`src/rtl/exec_sequencer_pkg.sv`:
```
// Shared definitions for the four-state instruction sequencer: state encoding,
// instruction field positions, ALU op codes and the counter width default.
package exec_sequencer_pkg;

    localparam int CNT_W_DEFAULT = 16;
    localparam int INSTR_W       = 16;

    localparam int NO_WB_BIT = 15;
    localparam int OP_MSB    = 14;
    localparam int OP_LSB    = 12;
    localparam int RD_MSB    = 11;
    localparam int RD_LSB    = 8;
    localparam int RS1_MSB   = 7;
    localparam int RS1_LSB   = 4;
    localparam int RS2_MSB   = 3;
    localparam int RS2_LSB   = 0;

    typedef enum logic [1:0] {
        ST_IDLE = 2'd0,
        ST_READ = 2'd1,
        ST_EXEC = 2'd2,
        ST_WB   = 2'd3
    } state_e;

    typedef enum logic [2:0] {
        ALU_ADD = 3'b000,
        ALU_SUB = 3'b001,
        ALU_AND = 3'b010,
        ALU_OR  = 3'b011,
        ALU_XOR = 3'b100,
        ALU_SLT = 3'b101,
        ALU_SLL = 3'b110,
        ALU_SRL = 3'b111
    } alu_op_e;

    typedef struct packed {
        logic       no_wb;
        alu_op_e    op;
        logic [3:0] rd;
        logic [3:0] rs1;
        logic [3:0] rs2;
    } instr_fields_t;

endpackage

```
`src/rtl/exec_sequencer_instr_decode.sv`:
```
// Purely combinational split of a 16-bit instruction word into its fields.
module instr_decode
    import exec_sequencer_pkg::*;
(
    input  logic [INSTR_W-1:0] i_instr,
    output instr_fields_t      o_fields
);

    always_comb begin
        o_fields = '{
            no_wb: i_instr[NO_WB_BIT],
            op:    alu_op_e'(i_instr[OP_MSB:OP_LSB]),
            rd:    i_instr[RD_MSB:RD_LSB],
            rs1:   i_instr[RS1_MSB:RS1_LSB],
            rs2:   i_instr[RS2_MSB:RS2_LSB]
        };
    end

endmodule

```
`src/rtl/exec_sequencer.sv`:
```
// Four-cycle instruction sequencer: accept, read operands, capture ALU result,
// then write back and retire. One instruction in flight, no queueing.
module exec_sequencer
    import exec_sequencer_pkg::*;
#(
    parameter int CNT_W = CNT_W_DEFAULT
) (
    input  logic               clk,
    input  logic               rst,
    input  logic               instr_valid,
    input  logic [15:0]        instr_in,
    output logic               instr_ready,
    output logic [3:0]         read_reg1,
    output logic [3:0]         read_reg2,
    output logic [2:0]         alu_ctrl,
    input  logic [31:0]        alu_result,
    input  logic               alu_zero,
    output logic [3:0]         write_reg,
    output logic [31:0]        write_data,
    output logic               reg_write,
    output logic               done,
    output logic               zero_flag,
    output logic               busy,
    output logic [CNT_W-1:0]   instr_count
);

    state_e           r_state;
    logic [15:0]      r_instr;
    logic             r_ready;
    logic             r_busy;
    logic [3:0]       r_write_reg;
    logic [31:0]      r_write_data;
    logic             r_reg_write;
    logic             r_done;
    logic             r_zero_pending;
    logic             r_zero_flag;
    logic [CNT_W-1:0] r_instr_count;

    instr_fields_t    w_fields;

    // Read addresses and op are decoded from the held instruction, so they stay
    // stable from READ through WB and read as zero after reset.
    instr_decode u_decode (
        .i_instr  (r_instr),
        .o_fields (w_fields)
    );

    // NOTE: every register here updates with non-blocking assignments so all
    // state moves together on the edge regardless of statement order.
    always_ff @(posedge clk or posedge rst) begin
        if (rst) begin
            r_state        <= ST_IDLE;
            r_instr        <= '0;
            r_ready        <= 1'b1;
            r_busy         <= 1'b0;
            r_write_reg    <= '0;
            r_write_data   <= '0;
            r_reg_write    <= 1'b0;
            r_done         <= 1'b0;
            r_zero_pending <= 1'b0;
            r_zero_flag    <= 1'b0;
            r_instr_count  <= '0;
        end else begin
            case (r_state)
                ST_IDLE: begin
                    if (instr_valid) begin
                        r_instr <= instr_in;
                        r_ready <= 1'b0;
                        r_busy  <= 1'b1;
                        r_state <= ST_READ;
                    end
                end
                ST_READ: begin
                    r_state <= ST_EXEC;
                end
                ST_EXEC: begin
                    r_write_data   <= alu_result;
                    r_zero_pending <= alu_zero;
                    r_write_reg    <= w_fields.rd;
                    r_reg_write    <= ~w_fields.no_wb;
                    r_done         <= 1'b1;
                    r_state        <= ST_WB;
                end
                ST_WB: begin
                    r_reg_write   <= 1'b0;
                    r_done        <= 1'b0;
                    r_zero_flag   <= r_zero_pending;
                    r_instr_count <= r_instr_count + CNT_W'(1);
                    r_ready       <= 1'b1;
                    r_busy        <= 1'b0;
                    r_state       <= ST_IDLE;
                end
                default: begin
                    r_reg_write <= 1'b0;
                    r_done      <= 1'b0;
                    r_ready     <= 1'b1;
                    r_busy      <= 1'b0;
                    r_state     <= ST_IDLE;
                end
            endcase
        end
    end

    assign instr_ready = r_ready;
    assign busy        = r_busy;
    assign read_reg1   = w_fields.rs1;
    assign read_reg2   = w_fields.rs2;
    assign alu_ctrl    = w_fields.op;
    assign write_reg   = r_write_reg;
    assign write_data  = r_write_data;
    assign reg_write   = r_reg_write;
    assign done        = r_done;
    assign zero_flag   = r_zero_flag;
    assign instr_count = r_instr_count;

endmodule

```
`config.mk`:
```
export PLATFORM = asap7
export DESIGN_NAME = exec_sequencer
export DESIGN_NICKNAME = d
export VERILOG_FILES = /design/src/rtl/exec_sequencer_pkg.sv /design/src/rtl/exec_sequencer_instr_decode.sv /design/src/rtl/exec_sequencer.sv
export SDC_FILE = /design/constraint.sdc
export NUM_CORES = 1
export LEC_CHECK = 0
export BUFFER_PORTS_ARGS = -buffer_cell BUFx4_ASAP7_75t_R
export CORE_AREA = 1 1 10.6 10.8
export CORNER = WC
export DETAILED_ROUTE_END_ITERATION = 16
export DIE_AREA = 0 0 11.6 11.8
export PLACE_DENSITY = 0.88
export SETUP_SLACK_MARGIN = 2.0
export SYNTH_ARGS = -nofsm -noshare
export SYNTH_HDL_FRONTEND = slang
export SYNTH_SLANG_ARGS = --single-unit
export TNS_END_PERCENT = 5
```
`constraint.sdc`:
```
# times in ps, capacitances in fF
create_clock -name clk -period 1240 [get_ports clk]
set_clock_uncertainty 10 [all_clocks]
set_input_delay 62 -clock clk [delete_from_list [all_inputs] [get_ports clk]]
set_output_delay 62 -clock clk [all_outputs]
set_load 2 [all_outputs]
```
==> metrics.sh, run 1 <==
ANTENNA_CELLS_INSERTED=0
AREAGROWTHSYNTHTOFINISH_PCT=42.1
GRT_START_MAX_NET_PINS=44
SYNTH-SEQ-CELLS=76
SYNTH_AREA_UM2=49.8
WORSTSETUPSTARTPOINT='r_state[1]'
POSTSYNTH.TOPFLOPCELL='DFFASRHQNx1'
STATUS='complete, no violations'
P_PER_AREA_mW_PER_MM2=4020
YOSYSTOPAREACELLSHARE=0.578
CRITICAL_PATH_BUF_INV_COUNT=2
YOSYSMOSTFREQUENTCELL='DFFASRHQNx1'
REMAINING_DRCS=0
POST-SYNTH-TOP-AREA-CELL='DFFASRHQNx1'
FINAL_LAYOUT_SIZE_SUFFIX_GT1_FRAC=0.461
DETAIL_ROUTE.WIRELENGTH_MM=1.06
YS.WARNINGS.COUNT=1
DIE-AREA_UM2=137
SEQ_AREA_FRAC_SYNTH=0.578
AVGSYNTHCELLAREA_UM2=0.151
CP.REQUIRED_PS=1299
NETLIST_TOP_CELLS_COUNT='DFFASRHQNx1, INVx1, OA21x2'
CLK_PATH_BUF_DEPTH=2
FLOORPLAN.DIE.HEIGHT_UM=11.8
GRT.TOTAL_USAGE=0.0974
CTS_ROOT_BUF='BUFx2'
FIRST_PASS_GRT_WIRE_LENGTH_MM=1.73
TOTALPOWERFINAL_mW=0.284
PLACEMENT.IO_BUFFERS=119
CLOCK.FMAX_GHz=1.69
DIE_W_UM=11.6
MIN_PERIOD_OVER_PERIOD=0.478
CRITPATHSLOWESTCELL='DFFASRHQNx1'
DRT_ITER0_DRC=153
CLKSLEWWORSTSETUPHOLDPATHS_PS=61
CRITICAL_PATH_CELL_LIST='INVx2 > NAND2x1 > BUFx2 > OA21x2'
ROW_COUNT=36
TOP_LEVEL_PORTS=120
MAX-SLEW-MARGIN-REL=0.286
VIAS_PER_CELL=5.92
HOLD_PATH_CLASS='primary input to register'
CRIT_FANOUT=40
WORST-SETUP-PATH-TYPE='register to register'
FLOORPLAN.INITIALDENSITY=0.536
MAX_CAP_VIOLATIONS=0
CRITPATHTOPFAMILY='buffers and inverters'
MAX-VDD-IR-DROP_uV=1600
HOLD_START='alu_zero'
TNS_PS=0
ASYNC_FLOP_SHARE=1.00
CRITPATHMAXSTAGEDELAY_PS=140
SYNTH_CELL_TYPE_COUNT=23
VIAS=3775
FINALCRITICALPERIOD_PS=593
NETS=613
DPL.HPWL_UM=775
ARRIVAL_PS=652
TIGHTESTPINTRANSITION_PS=229
DETAIL_ROUTE.FIRST_PASS.ITERATIONS=3
CLKSINKCOUNT=76
SYNTHCELLS=330
CORE_REGION_AREA_UM2=92.9
DETAIL-ROUTE-ANTENNA-NETS=0
FIRST_GLOBAL_VIAS=3664
CTSHTREEMAXLEVEL=3
GRT_SETUP_UNREPAIRED='no'
N_FILL_CELL=420
LARGEST_REGISTER_FF_COUNT=32
SYNTH_AREA_LEADERS='DFFASRHQNx1, OA21x2, INVx1'
NUMCTSBUFFERS=9
GP_CONGESTION=0.529
SETUP-VIOLATIONS-FINAL=0
CTS_TREE='done'
P_LEAK_nW=715
CRITICAL_PATH.STARTPOINT_TYPE='register'
CP-END-KIND='register'
WORST_R2R_STARTPOINT='r_state[1]'
GRT.OVERFLOW.TOTAL=0
SOURCE_TO_SINK_CLOCK_DELAY_AT_THE_LATER_PIN_OF_THE_WORST_SKEW_PAIR_PS=97
HOLD_VIOLATIONS=0
SLEW_VIOLATIONS=0
WIRE_PER_INST_UM=1.66
-- cell type report --
cell class | count | area [um2] | share of cell area
Inverter | 71 | 3.15 | 0.0445
Timing Repair Buffer | 174 | 16.2 | 0.228
Multi-Input combinational cell | 153 | 15.6 | 0.220
Clock buffer | 12 | 1.11 | 0.0157
Tap cell | 72 | 2.10 | 0.0297
Tie cell | 76 | 3.32 | 0.0470
Clock inverter | 4 | 0.569 | 0.00803
Sequential cell | 76 | 28.8 | 0.407
-- logic make-up (layout without fill, tap and decap cells) --
kind of cell    Yosys count  in the layout  share of synthesized area
buf+inv                 100            261                      0.108
compound gates           95             95                      0.187
flops                    76             76                      0.578
simple gates             45             45                     0.0828
xor+xnor                 13             13                     0.0424
other cells               1             76                   0.000878
-- metrics by stage --
stage | instances | instance area (um2) | setup WS, ps | util | hold WS [ps]
after floorplan | 405 | 53.1 | 704 | - | 66.8
after detailed placement | 571 | 65.4 | 665 | 0.704 | 75.6
final | 638 | 70.8 | 647 | 0.762 | 14.0
after global routing | 638 | 70.8 | 628 | 0.762 | 5.41
after global placement | 571 | 65.4 | 676 | 0.704 | 74.1
after CTS | 637 | 70.7 | 655 | 0.761 | 1.50
-- worst paths after layout --
check | to | slack [ps] | depth (start not counted)
worst max-delay path | write_data[0] | 647 | 4
min in group asynchronous | instr_count[12] | 25 | 3
worst max register to register | write_data[0] | 647 | 4
worst min-delay path | r_zero_pending | 14 | 3
worst min register to register | write_reg[3] | 74 | 1
max in group asynchronous | write_data[11] | 979 | 4
-- placed cells by master (no fill, tap or decap) --
cell type       n
BUFx4         119
DFFASRHQNx1    76
TIEHIx1        76
INVx1          69
BUFx2          65
OA21x2         52
AO21x1         34
NAND2x1        19
XNOR2x2        10
OR3x1           8
AND3x1          5
AOI21x1         5
OAI21x1         4
AND2x2          3
NOR2x1          2
OR2x2           2
OR4x1           2
OR5x1           2
XNOR2x1         2
INVx3           2
INVx4           2
NAND3x1         1
INVx2           1
XOR2x2          1
OR2x4           1
BUFx10          1
CKINVDCx5p33    1
BUFx8           1
-- power by group --
part	switching [mW]	internal, mW
Sequential	0.0149	0.0913
Clock	0.0200	0.0126
Combinational	0.0640	0.0810
Total	0.0989	0.185
-- what timing repair did --
item,in CTS,in global routing
endpoints found under the hold margin,50,7
hold buffers,50,1
gates resized for setup,0,0
setup buffers,0,0
-- routing by layer --
layer | share of wire | routed length (um) | track usage
M5 | 0.057 | 60 | 0.0346
M6 | 0 | 0 | 0
M3 | 0.52 | 548 | 0.211
M4 | 0.12 | 126 | 0.0369
M7 | 0 | 0 | 0
M2 | 0.31 | 324 | 0.196
-- worst reg2reg max path: cells and delay by family, from the launching register on --
kind	cells	stage delay, ps
AND/OR/NAND/NOR	1	128
AO/OA/AOI/OAI	1	63
flip-flops	1	140
buffers and inverters	2	224
Power figures use the tool's default switching activity.
==> run 2, diff against run 1 <==
CORE_AREA = 1 1 11.4 11.6   (was 1 1 10.6 10.8)
DIE_AREA = 0 0 12.4 12.6   (was 0 0 11.6 11.8)
PLACE_DENSITY = 0.81   (was 0.88)
clock period = 500 ps   (was 1240 ps; I/O delays follow)
==> run 2 against run 1 <==
Compared with the run above: cell count grew 13%; hold slack got worse by 4.3 ps; sequential share of layout area fell by 3.2 points; first-iteration DRC count down 34%; sequential cell count unchanged; clock-buffer cell count is 2 higher; non-clock buffer count up 81; die area increased by 14%; maximum frequency rose by 31%; critical path type unchanged; largest cell class unchanged.
==> metrics.sh, run 2 (same netlist as run 1, synthesis figures left out) <==
STATUS='complete, no violations'
FLOORPLAN.DIE.HEIGHT_UM=12.6  # +6.8%
NUMCTSBUFFERS=9  # unchanged
LAYOUT.CELLS.MOST_COMMON_LIST='BUFx2, BUFx4, DFFASRHQNx1, TIEHIx1, INVx1'
REMAINING_DRCS=0  # unchanged
VIAS=4132  # +9.5%
CLKSINKCOUNT=76  # unchanged
GRT.TOTAL_USAGE=0.0918  # -0.00560
P_PER_AREA_mW_PER_MM2=9440  # +130%
P_LEAK_nW=800  # +12%
MIN_PERIOD_OVER_PERIOD=0.906  # +0.428
WORSTSETUPENDPOINT='instr_count[15]'
FIRST_GLOBAL_VIAS=3954  # +7.9%
FINAL_LAYOUT_SIZE_SUFFIX_GT1_FRAC=0.529  # +0.0675
HOLD_PATH_CLASS='primary input to register'
FINISH.CELL_COUNT_WITHOUT_FILLERS=723  # +13%
CLK_PATH_BUF_DEPTH=2  # unchanged
WORST_R2R_PATH_DEPTH=4  # unchanged
CRITICAL_PATH.STARTPOINT_TYPE='register'
M3ROUTEDLENGTH_UM=632  # +15%
CLKSLEWWORSTSETUPHOLDPATHS_PS=56  # -5 ps
POST-ROUTE-CELL-AREA_UM2=76.9  # +8.7%
MOST_FREQUENT_STANDARD_CELL_IN_THE_LAYOUT_EXCLUDING_FILL_AND_TAP_CELLS='BUFx2'
WL_M4_UM=137  # +8.7%
HOLD_SLACK_PS=9.72  # -4.29 ps
TIGHTESTPINTRANSITION_PS=215  # -13.9 ps
CP-END-KIND='register'
LARGEST_REGISTER_FF_COUNT=32  # unchanged
ARRIVAL_PS=509  # -142 ps
WORST-SETUP-PATH-TYPE='register to register'
WORST_R2R_STARTPOINT='instr_count[5]'
CLOCK.FMAX_GHz=2.21  # +31%
FLOORPLAN.INITIALDENSITY=0.468  # -0.0679
N_FILL_CELL=457  # +8.8%
DRT_ITER0_DRC=101  # -34%
CP.REQUIRED_PS=556  # -742 ps
DETAIL-ROUTE-ANTENNA-NETS=0  # unchanged
DP_CELLS=577  # +1.1%
TNS_PS=0  # unchanged
ROW_COUNT=38  # +5.6%
TOTAL_OF_CELLS_RESIZED_AFTER_CLOCK_TREE_SYNTHESIS=0  # unchanged
DPL.HPWL_UM=738  # -4.7%
GRT.OVERFLOW.TOTAL=0  # unchanged
POST_DP_CELL_AREA_UM2=65.8  # +0.62%
GRT_SETUP_UNREPAIRED='no'
DETAIL_ROUTE.FIRST_PASS.ITERATIONS=3  # unchanged
SOURCE_TO_SINK_CLOCK_DELAY_AT_THE_LATER_PIN_OF_THE_WORST_SKEW_PAIR_PS=96  # about the same
NETS=694  # +13%
WORST_HOLD_PATH.NUM_CELLS=4  # +1
HOLD_VIOLATIONS=0  # unchanged
MAX_CAP_VIOLATIONS=0  # unchanged
TOP_LEVEL_PORTS=120  # unchanged
FIRST_PASS_GRT_WIRE_LENGTH_MM=1.87  # +8.2%
PLACEMENT.IO_BUFFERS=119  # unchanged
FINAL.SETUP.WORST_SLACK_PS=46.9  # -600 ps
MAX-SLEW-MARGIN-REL=0.329  # +0.0435
CTS_TREE='done'
CORE_REGION_AREA_UM2=106  # +15%
ROUTE.LAYER.M2.WL_UM=388  # +20%
CTSHTREEMAXLEVEL=3  # unchanged
SETUP-VIOLATIONS-FINAL=0  # unchanged
FINALCRITICALPERIOD_PS=453  # -140 ps
GRT_START_MAX_NET_PINS=48  # +9.1%
WORST_R2R_ENDPOINT='instr_count[15]'
REG2REG_SLACK_PS=47  # -600 ps
GP_CONGESTION=0.542  # +2.4%
MAX-VDD-IR-DROP_uV=5000  # +210%
TOTALPOWERFINAL_mW=0.726  # +160%
CRIT_FANOUT=8  # -80%
ANTENNA_CELLS_INSERTED=0  # unchanged
WIRE_PER_INST_UM=1.67  # +0.73%
SLEW_VIOLATIONS=0  # unchanged
VIAS_PER_CELL=5.72  # -3.4%
DETAIL_ROUTE.WIRELENGTH_MM=1.21  # +14%
AREAGROWTHSYNTHTOFINISH_PCT=54.5
DIE-AREA_UM2=156  # +14%
DIE_W_UM=12.4  # +6.9%
DPL_WORST_SLACK_PS=54.6  # -610 ps
CTS_ROOT_BUF='BUFx2'
FINISH.UTILIZATION=0.723  # -0.0388
WORSTSETUPSTARTPOINT='instr_count[5]'
-- run 2: changes by cell type in the layout (fill, tap and decap cells not counted), sizes merged --
| cell | delta |
|---|---|
| INV | -1 |
| CKINVDC | -1 |
| BUF | +83 |
-- run 2: timing repair --
item	CTS	global route
hold buffers	102	28
hold endpoints to repair	95	28
setup buffers	0	0
-- run 2: how the worst min path moves through the flow --
| stage | start | to | slack [ps] |
|---|---|---|---|
| global placement | instr_in[3] | r_instr[3] | 67 |
| floorplan | alu_result[0] | write_data[0] | 30 |
| detailed placement | alu_result[18] | write_data[18] | 67 |
| global route | alu_result[19] | write_data[19] | 0.06 |
| finish | alu_result[19] | write_data[19] | 10 |
| CTS | instr_in[0] | r_instr[0] | 3 |
-- run 2: cell type report --
type | count | area (um2) | share of cell area
Clock buffer | 14 | 1.49 | 0.0193
Clock inverter | 2 | 0.160 | 0.00208
Inverter | 71 | 3.15 | 0.0409
Multi-Input combinational cell | 153 | 15.6 | 0.202
Sequential cell | 76 | 28.8 | 0.375
Tap cell | 76 | 2.22 | 0.0288
Tie cell | 76 | 3.32 | 0.0432
Timing Repair Buffer | 255 | 22.2 | 0.289
-- run 2: critical path: stages, from the launching register on --
cell	delay, ps
DFFASRHQNx1	122
OR4x1	71
OR5x1	111
OR5x1	89
XNOR2x1	22
-- run 2: layer usage --
metal / up-vias / share of wire / GRT usage
M7: - / 0 / 0
M6: 0 / 0 / 0
M5: 0 / 0.042 / 0.0362
M4: 64 / 0.11 / 0.0399
M3: 304 / 0.52 / 0.190
M2: 2207 / 0.32 / 0.186
M1: 1557 / - / -
-- run 2: power breakdown --
part / switching, mW / leakage [nW] / internal (mW)
Combinational: 0.172 / 581 / 0.210
Sequential: 0.0297 / 191 / 0.226
Clock: 0.0463 / 27.0 / 0.0408
Total: 0.248 / 800 / 0.477
==> run 3, diff against run 2 <==
CORE_AREA = 1 1 13.1 13.3   (was 1 1 11.4 11.6)
DIE_AREA = 0 0 14.1 14.3   (was 0 0 12.4 12.6)
PLACE_DENSITY = 0.65   (was 0.81)
SYNTH_HIERARCHICAL = 1   (was unset)
SYNTH_MINIMUM_KEEP_SIZE = 0   (was unset)
==> run 3 against run 2 <==
Compared with the run above: register-to-register slack improved by 4 ps; total power up 0.18%; setup slack gained 4.4 ps; synthesized area grew 0.91%; cell count is 1.2% lower; hold slack improved by 4.9 ps; sequential share of layout area grew 0.68 points; maximum frequency up 0.98%; critical path type unchanged.
==> metrics.sh, run 3 <==
REMAINING_DRCS=0  # unchanged
LARGEST_REGISTER_FF_COUNT=32  # unchanged
FINAL.SETUP.WORST_SLACK_PS=51.3  # +4.38 ps
P_CLK_FRAC=0.124  # +0.004
MAX-SLEW-MARGIN-REL=0.245  # -0.0839
TIGHTESTPINTRANSITION_PS=241  # +26.9 ps
FINALCRITICALPERIOD_PS=449  # -4.38 ps
WORST_R2R_STARTPOINT='r_state[0]'
POWER.SWITCHING_FRACTION=0.341  # -0.00107
POST-ROUTE-CELL-AREA_UM2=75.6  # -1.8%
CRITPATHSLOWESTCELL='NAND2x1'
CLK_PATH_BUF_DEPTH=2  # unchanged
SLEW_VIOLATIONS=0  # unchanged
HOLD_VIOLATIONS=0  # unchanged
AREA_OF_COMBINATIONAL_CELLS_WITH_MULTIPLE_INPUTS_UM2=15.4  # -0.94%
CTS_TREE='done'
CLKSINKCOUNT=76  # unchanged
CLKSLEWWORSTSETUPHOLDPATHS_PS=38  # -18 ps
CRITPATHMAXSTAGEDELAY_PS=107  # -15 ps
WORST_HOLD_PATH.NUM_CELLS=4  # unchanged
WORSTHOLDENDPOINT='write_data[6]'
ROW_COUNT=45  # +18%
YOSYSMOSTFREQUENTCELL='DFFASRHQNx1'
CTS_ROOT_BUF='BUFx4'
GRT_SETUP_UNREPAIRED='no'
NETLIST_TOP_CELLS_COUNT='DFFASRHQNx1, INVx1, OA21x2'
ASYNC_FLOP_SHARE=1.00  # unchanged
WORST_R2R_PATH_DEPTH=4  # unchanged
SETUP-VIOLATIONS-FINAL=0  # unchanged
HOLD_PATH_CLASS='primary input to register'
POST_DP_CELL_AREA_UM2=66.4  # +0.95%
TNS_PS=0  # unchanged
DIE-AREA_UM2=202  # +29%
FIRST_PASS_GRT_WIRE_LENGTH_MM=1.83  # -2.0%
P_PER_AREA_mW_PER_MM2=9620  # +2.0%
POWER.SWITCHING_mW=0.248  # -0.14%
POST-SYNTH-TOP-AREA-CELL='DFFASRHQNx1'
WIRE_PER_INST_UM=1.55  # -7.2%
TOP_LEVEL_PORTS=120  # unchanged
TOTAL_OF_CELLS_RESIZED_AFTER_CLOCK_TREE_SYNTHESIS=0  # unchanged
NETS=671  # -3.3%
VIAS=3844  # -7.0%
PLACEMENT.IO_BUFFERS=119  # unchanged
TOTALPOWERFINAL_mW=0.727  # +0.18%
CRITICAL_PATH_CELL_LIST='BUFx3 > NAND2x1 > BUFx3 > OA21x2'
CORE_REGION_AREA_UM2=146  # +38%
CRIT_FANOUT=42  # +34
ARRIVAL_PS=502  # -7 ps
ROUTE.LAYER.M2.WL_UM=412  # +6.2%
DIE_W_UM=14.1  # +14%
WORST_R2R_ENDPOINT='write_data[31]'
LAYOUT.CELLS.MOST_COMMON_LIST='BUFx4, BUFx2, DFFASRHQNx1, TIEHIx1, INVx1'
FINAL_LAYOUT_SIZE_SUFFIX_GT1_FRAC=0.513  # -0.0158
MAX_CAP_VIOLATIONS=0  # unchanged
FIRST_GLOBAL_VIAS=3855  # -2.5%
DPL.HPWL_UM=740  # +0.28%
CRITPATHTOPFAMILY='buffers and inverters'
N_FILL_CELL=699  # +53%
FLOORPLAN.DIE.HEIGHT_UM=14.3  # +13%
WORST-SETUP-PATH-TYPE='register to register'
CRITICAL_PATH_BUF_INV_COUNT=2  # +2
POWER_REPORT.INTERNAL_TOTAL_mW=0.478  # +0.35%
SYNTH_CELL_TYPE_COUNT=22  # -4.3%
WL_M4_UM=130  # -5.1%
GRT_START_MAX_NET_PINS=49  # +2.1%
DETAIL_ROUTE.WIRELENGTH_MM=1.11  # -8.3%
MOST_FREQUENT_STANDARD_CELL_IN_THE_LAYOUT_EXCLUDING_FILL_AND_TAP_CELLS='BUFx4'
DETAIL-ROUTE-ANTENNA-NETS=0  # unchanged
DRT_ITER0_DRC=77  # -24%
FLOORPLAN.INITIALDENSITY=0.343  # -0.125
CP.REQUIRED_PS=554  # -3 ps
CLOCK.FMAX_GHz=2.23  # +0.98%
YOSYSTOPAREACELLSHARE=0.573  # -0.00520
M3ROUTEDLENGTH_UM=515  # -19%
FF_LATCH_AREA_UM2=28.8  # unchanged
AREAGROWTHSYNTHTOFINISH_PCT=50.3
CRITICAL-PATH-TOP-CELL-BY-COUNT='BUFx3'
HOLD_START='alu_result[6]'
POSTSYNTH.TOPFLOPCELL='DFFASRHQNx1'
CRITICAL_PATH.STARTPOINT_TYPE='register'
DETAIL_ROUTE.FIRST_PASS.ITERATIONS=4  # +1
SOURCE_TO_SINK_CLOCK_DELAY_AT_THE_LATER_PIN_OF_THE_WORST_SKEW_PAIR_PS=92  # -4 ps
REG2REG_SLACK_PS=51  # +4 ps
ANTENNA_CELLS_INSERTED=0  # unchanged
SYNTH_AREA_UM2=50.3  # +0.91%
CP-END-KIND='register'
GRT.OVERFLOW.TOTAL=0  # unchanged
AVGSYNTHCELLAREA_UM2=0.149  # -1.5%
NUMCTSBUFFERS=9  # unchanged
PWR-SHARE-COMB=0.525  # -0.002
DPL_WORST_SLACK_PS=56.6  # +1.98 ps
STATUS='complete, no violations'
P_LEAK_nW=779  # -2.5%
VIAS_PER_CELL=5.38  # -5.8%
SYNTH_AREA_LEADERS='DFFASRHQNx1, OA21x2, INVx1'
YS.WARNINGS.COUNT=33  # +32
MAX-VDD-IR-DROP_uV=2010  # -60%
SEQ_AREA_FRAC_SYNTH=0.573  # -0.00520
CTSHTREEMAXLEVEL=3  # unchanged
MIN_PERIOD_OVER_PERIOD=0.897  # -0.00877
SYNTHCELLS=338  # +2.4%
SYNTH-SEQ-CELLS=76  # unchanged
GP_CONGESTION=0.546  # +0.85%
GRT.TOTAL_USAGE=0.0702  # -0.0216
P_SEQ_FRAC=0.351  # -0.002
run 3: changes by cell type in the layout (fill, tap and decap cells not counted), moves of 4 or more:
cell and delta:
INVx1 +4, AND3x1 -5, BUFx4 +9, AOI21x1 -4
BUFx2 -37
run 3: worst reg2reg max path: cells and delay by family, from the launching register on:
kind	cells	stage delay [ps]
flops	1	100
buf+inv	2	160
simple gates	1	109
compound gates	1	41
run 3: per-stage QoR:
| step | util | cells | hold slack [ps] |
|---|---|---|---|
| after floorplan | - | 413 | 29.8 |
| after global placement | 0.454 | 596 | 66.9 |
| after detailed placement | 0.454 | 596 | 67.1 |
| after CTS | 0.516 | 713 | 7.90 |
| after global routing | 0.516 | 714 | 4.46 |
| final | 0.516 | 714 | 14.6 |
run 3: how the worst max path moves through the flow:
| stage | startpoint | to | slack (ps) | cells past startpoint |
|---|---|---|---|---|
| 2_1_floorplan | r_state[0] | instr_count[15] | 48 | 6 |
| 3_3_place_gp | r_state[0] | write_data[3] | 62 | 4 |
| 3_5_place_dp | r_state[0] | write_data[31] | 57 | 4 |
| 4_1_cts | r_state[0] | write_data[31] | 48 | 4 |
| 5_1_grt | r_state[0] | write_data[31] | 30 | 4 |
| 6_report | r_state[0] | write_data[31] | 51 | 4 |
run 3: cell type report:
| type | instances | share of cell area |
|---|---|---|
| tie | 76 | 0.0440 |
| tap | 90 | 0.0347 |
| multi-input combinational | 152 | 0.204 |
| sequential | 76 | 0.381 |
| inverter | 75 | 0.0440 |
| clock buffer | 11 | 0.0168 |
| timing repair buffer | 229 | 0.269 |
| clock inverter | 5 | 0.00560 |
run 3: routing by layer:
layer | GRT usage | part of all wire | vias to the layer above
M1 | - | - | 1509
M2 | 0.154 | 0.37 | 2033
M3 | 0.128 | 0.46 | 236
M4 | 0.0355 | 0.12 | 66
M5 | 0.0307 | 0.046 | 0
M6 | 0 | 0 | 0
M7 | 0 | 0 | -
run 3: cell families after synthesis:
| kind of cell | share of synthesized area |
|---|---|
| buffers and inverters | 0.119 |
| and+or+nand+nor | 0.0728 |
| xor gates and xnor gates | 0.0389 |
| AOI/OAI and AO/OA | 0.195 |
| DFF | 0.573 |
| other | 0.000870 |
run 3: what timing repair did:
action / CTS / global route
setup buffers: 0 / 0
hold buffers: 101 / 1
endpoints found under the hold margin: 96 / 1
run 3: power groups by stage:
stage / sequential [mW] / clock (mW) / combinational (mW)
floorplan: 0.256 / 0 / 0.270
global route: 0.259 / 0.0973 / 0.402
finish: 0.255 / 0.0902 / 0.382
global placement: 0.258 / 0 / 0.369
detailed placement: 0.259 / 0 / 0.373
CTS: 0.255 / 0.0921 / 0.384
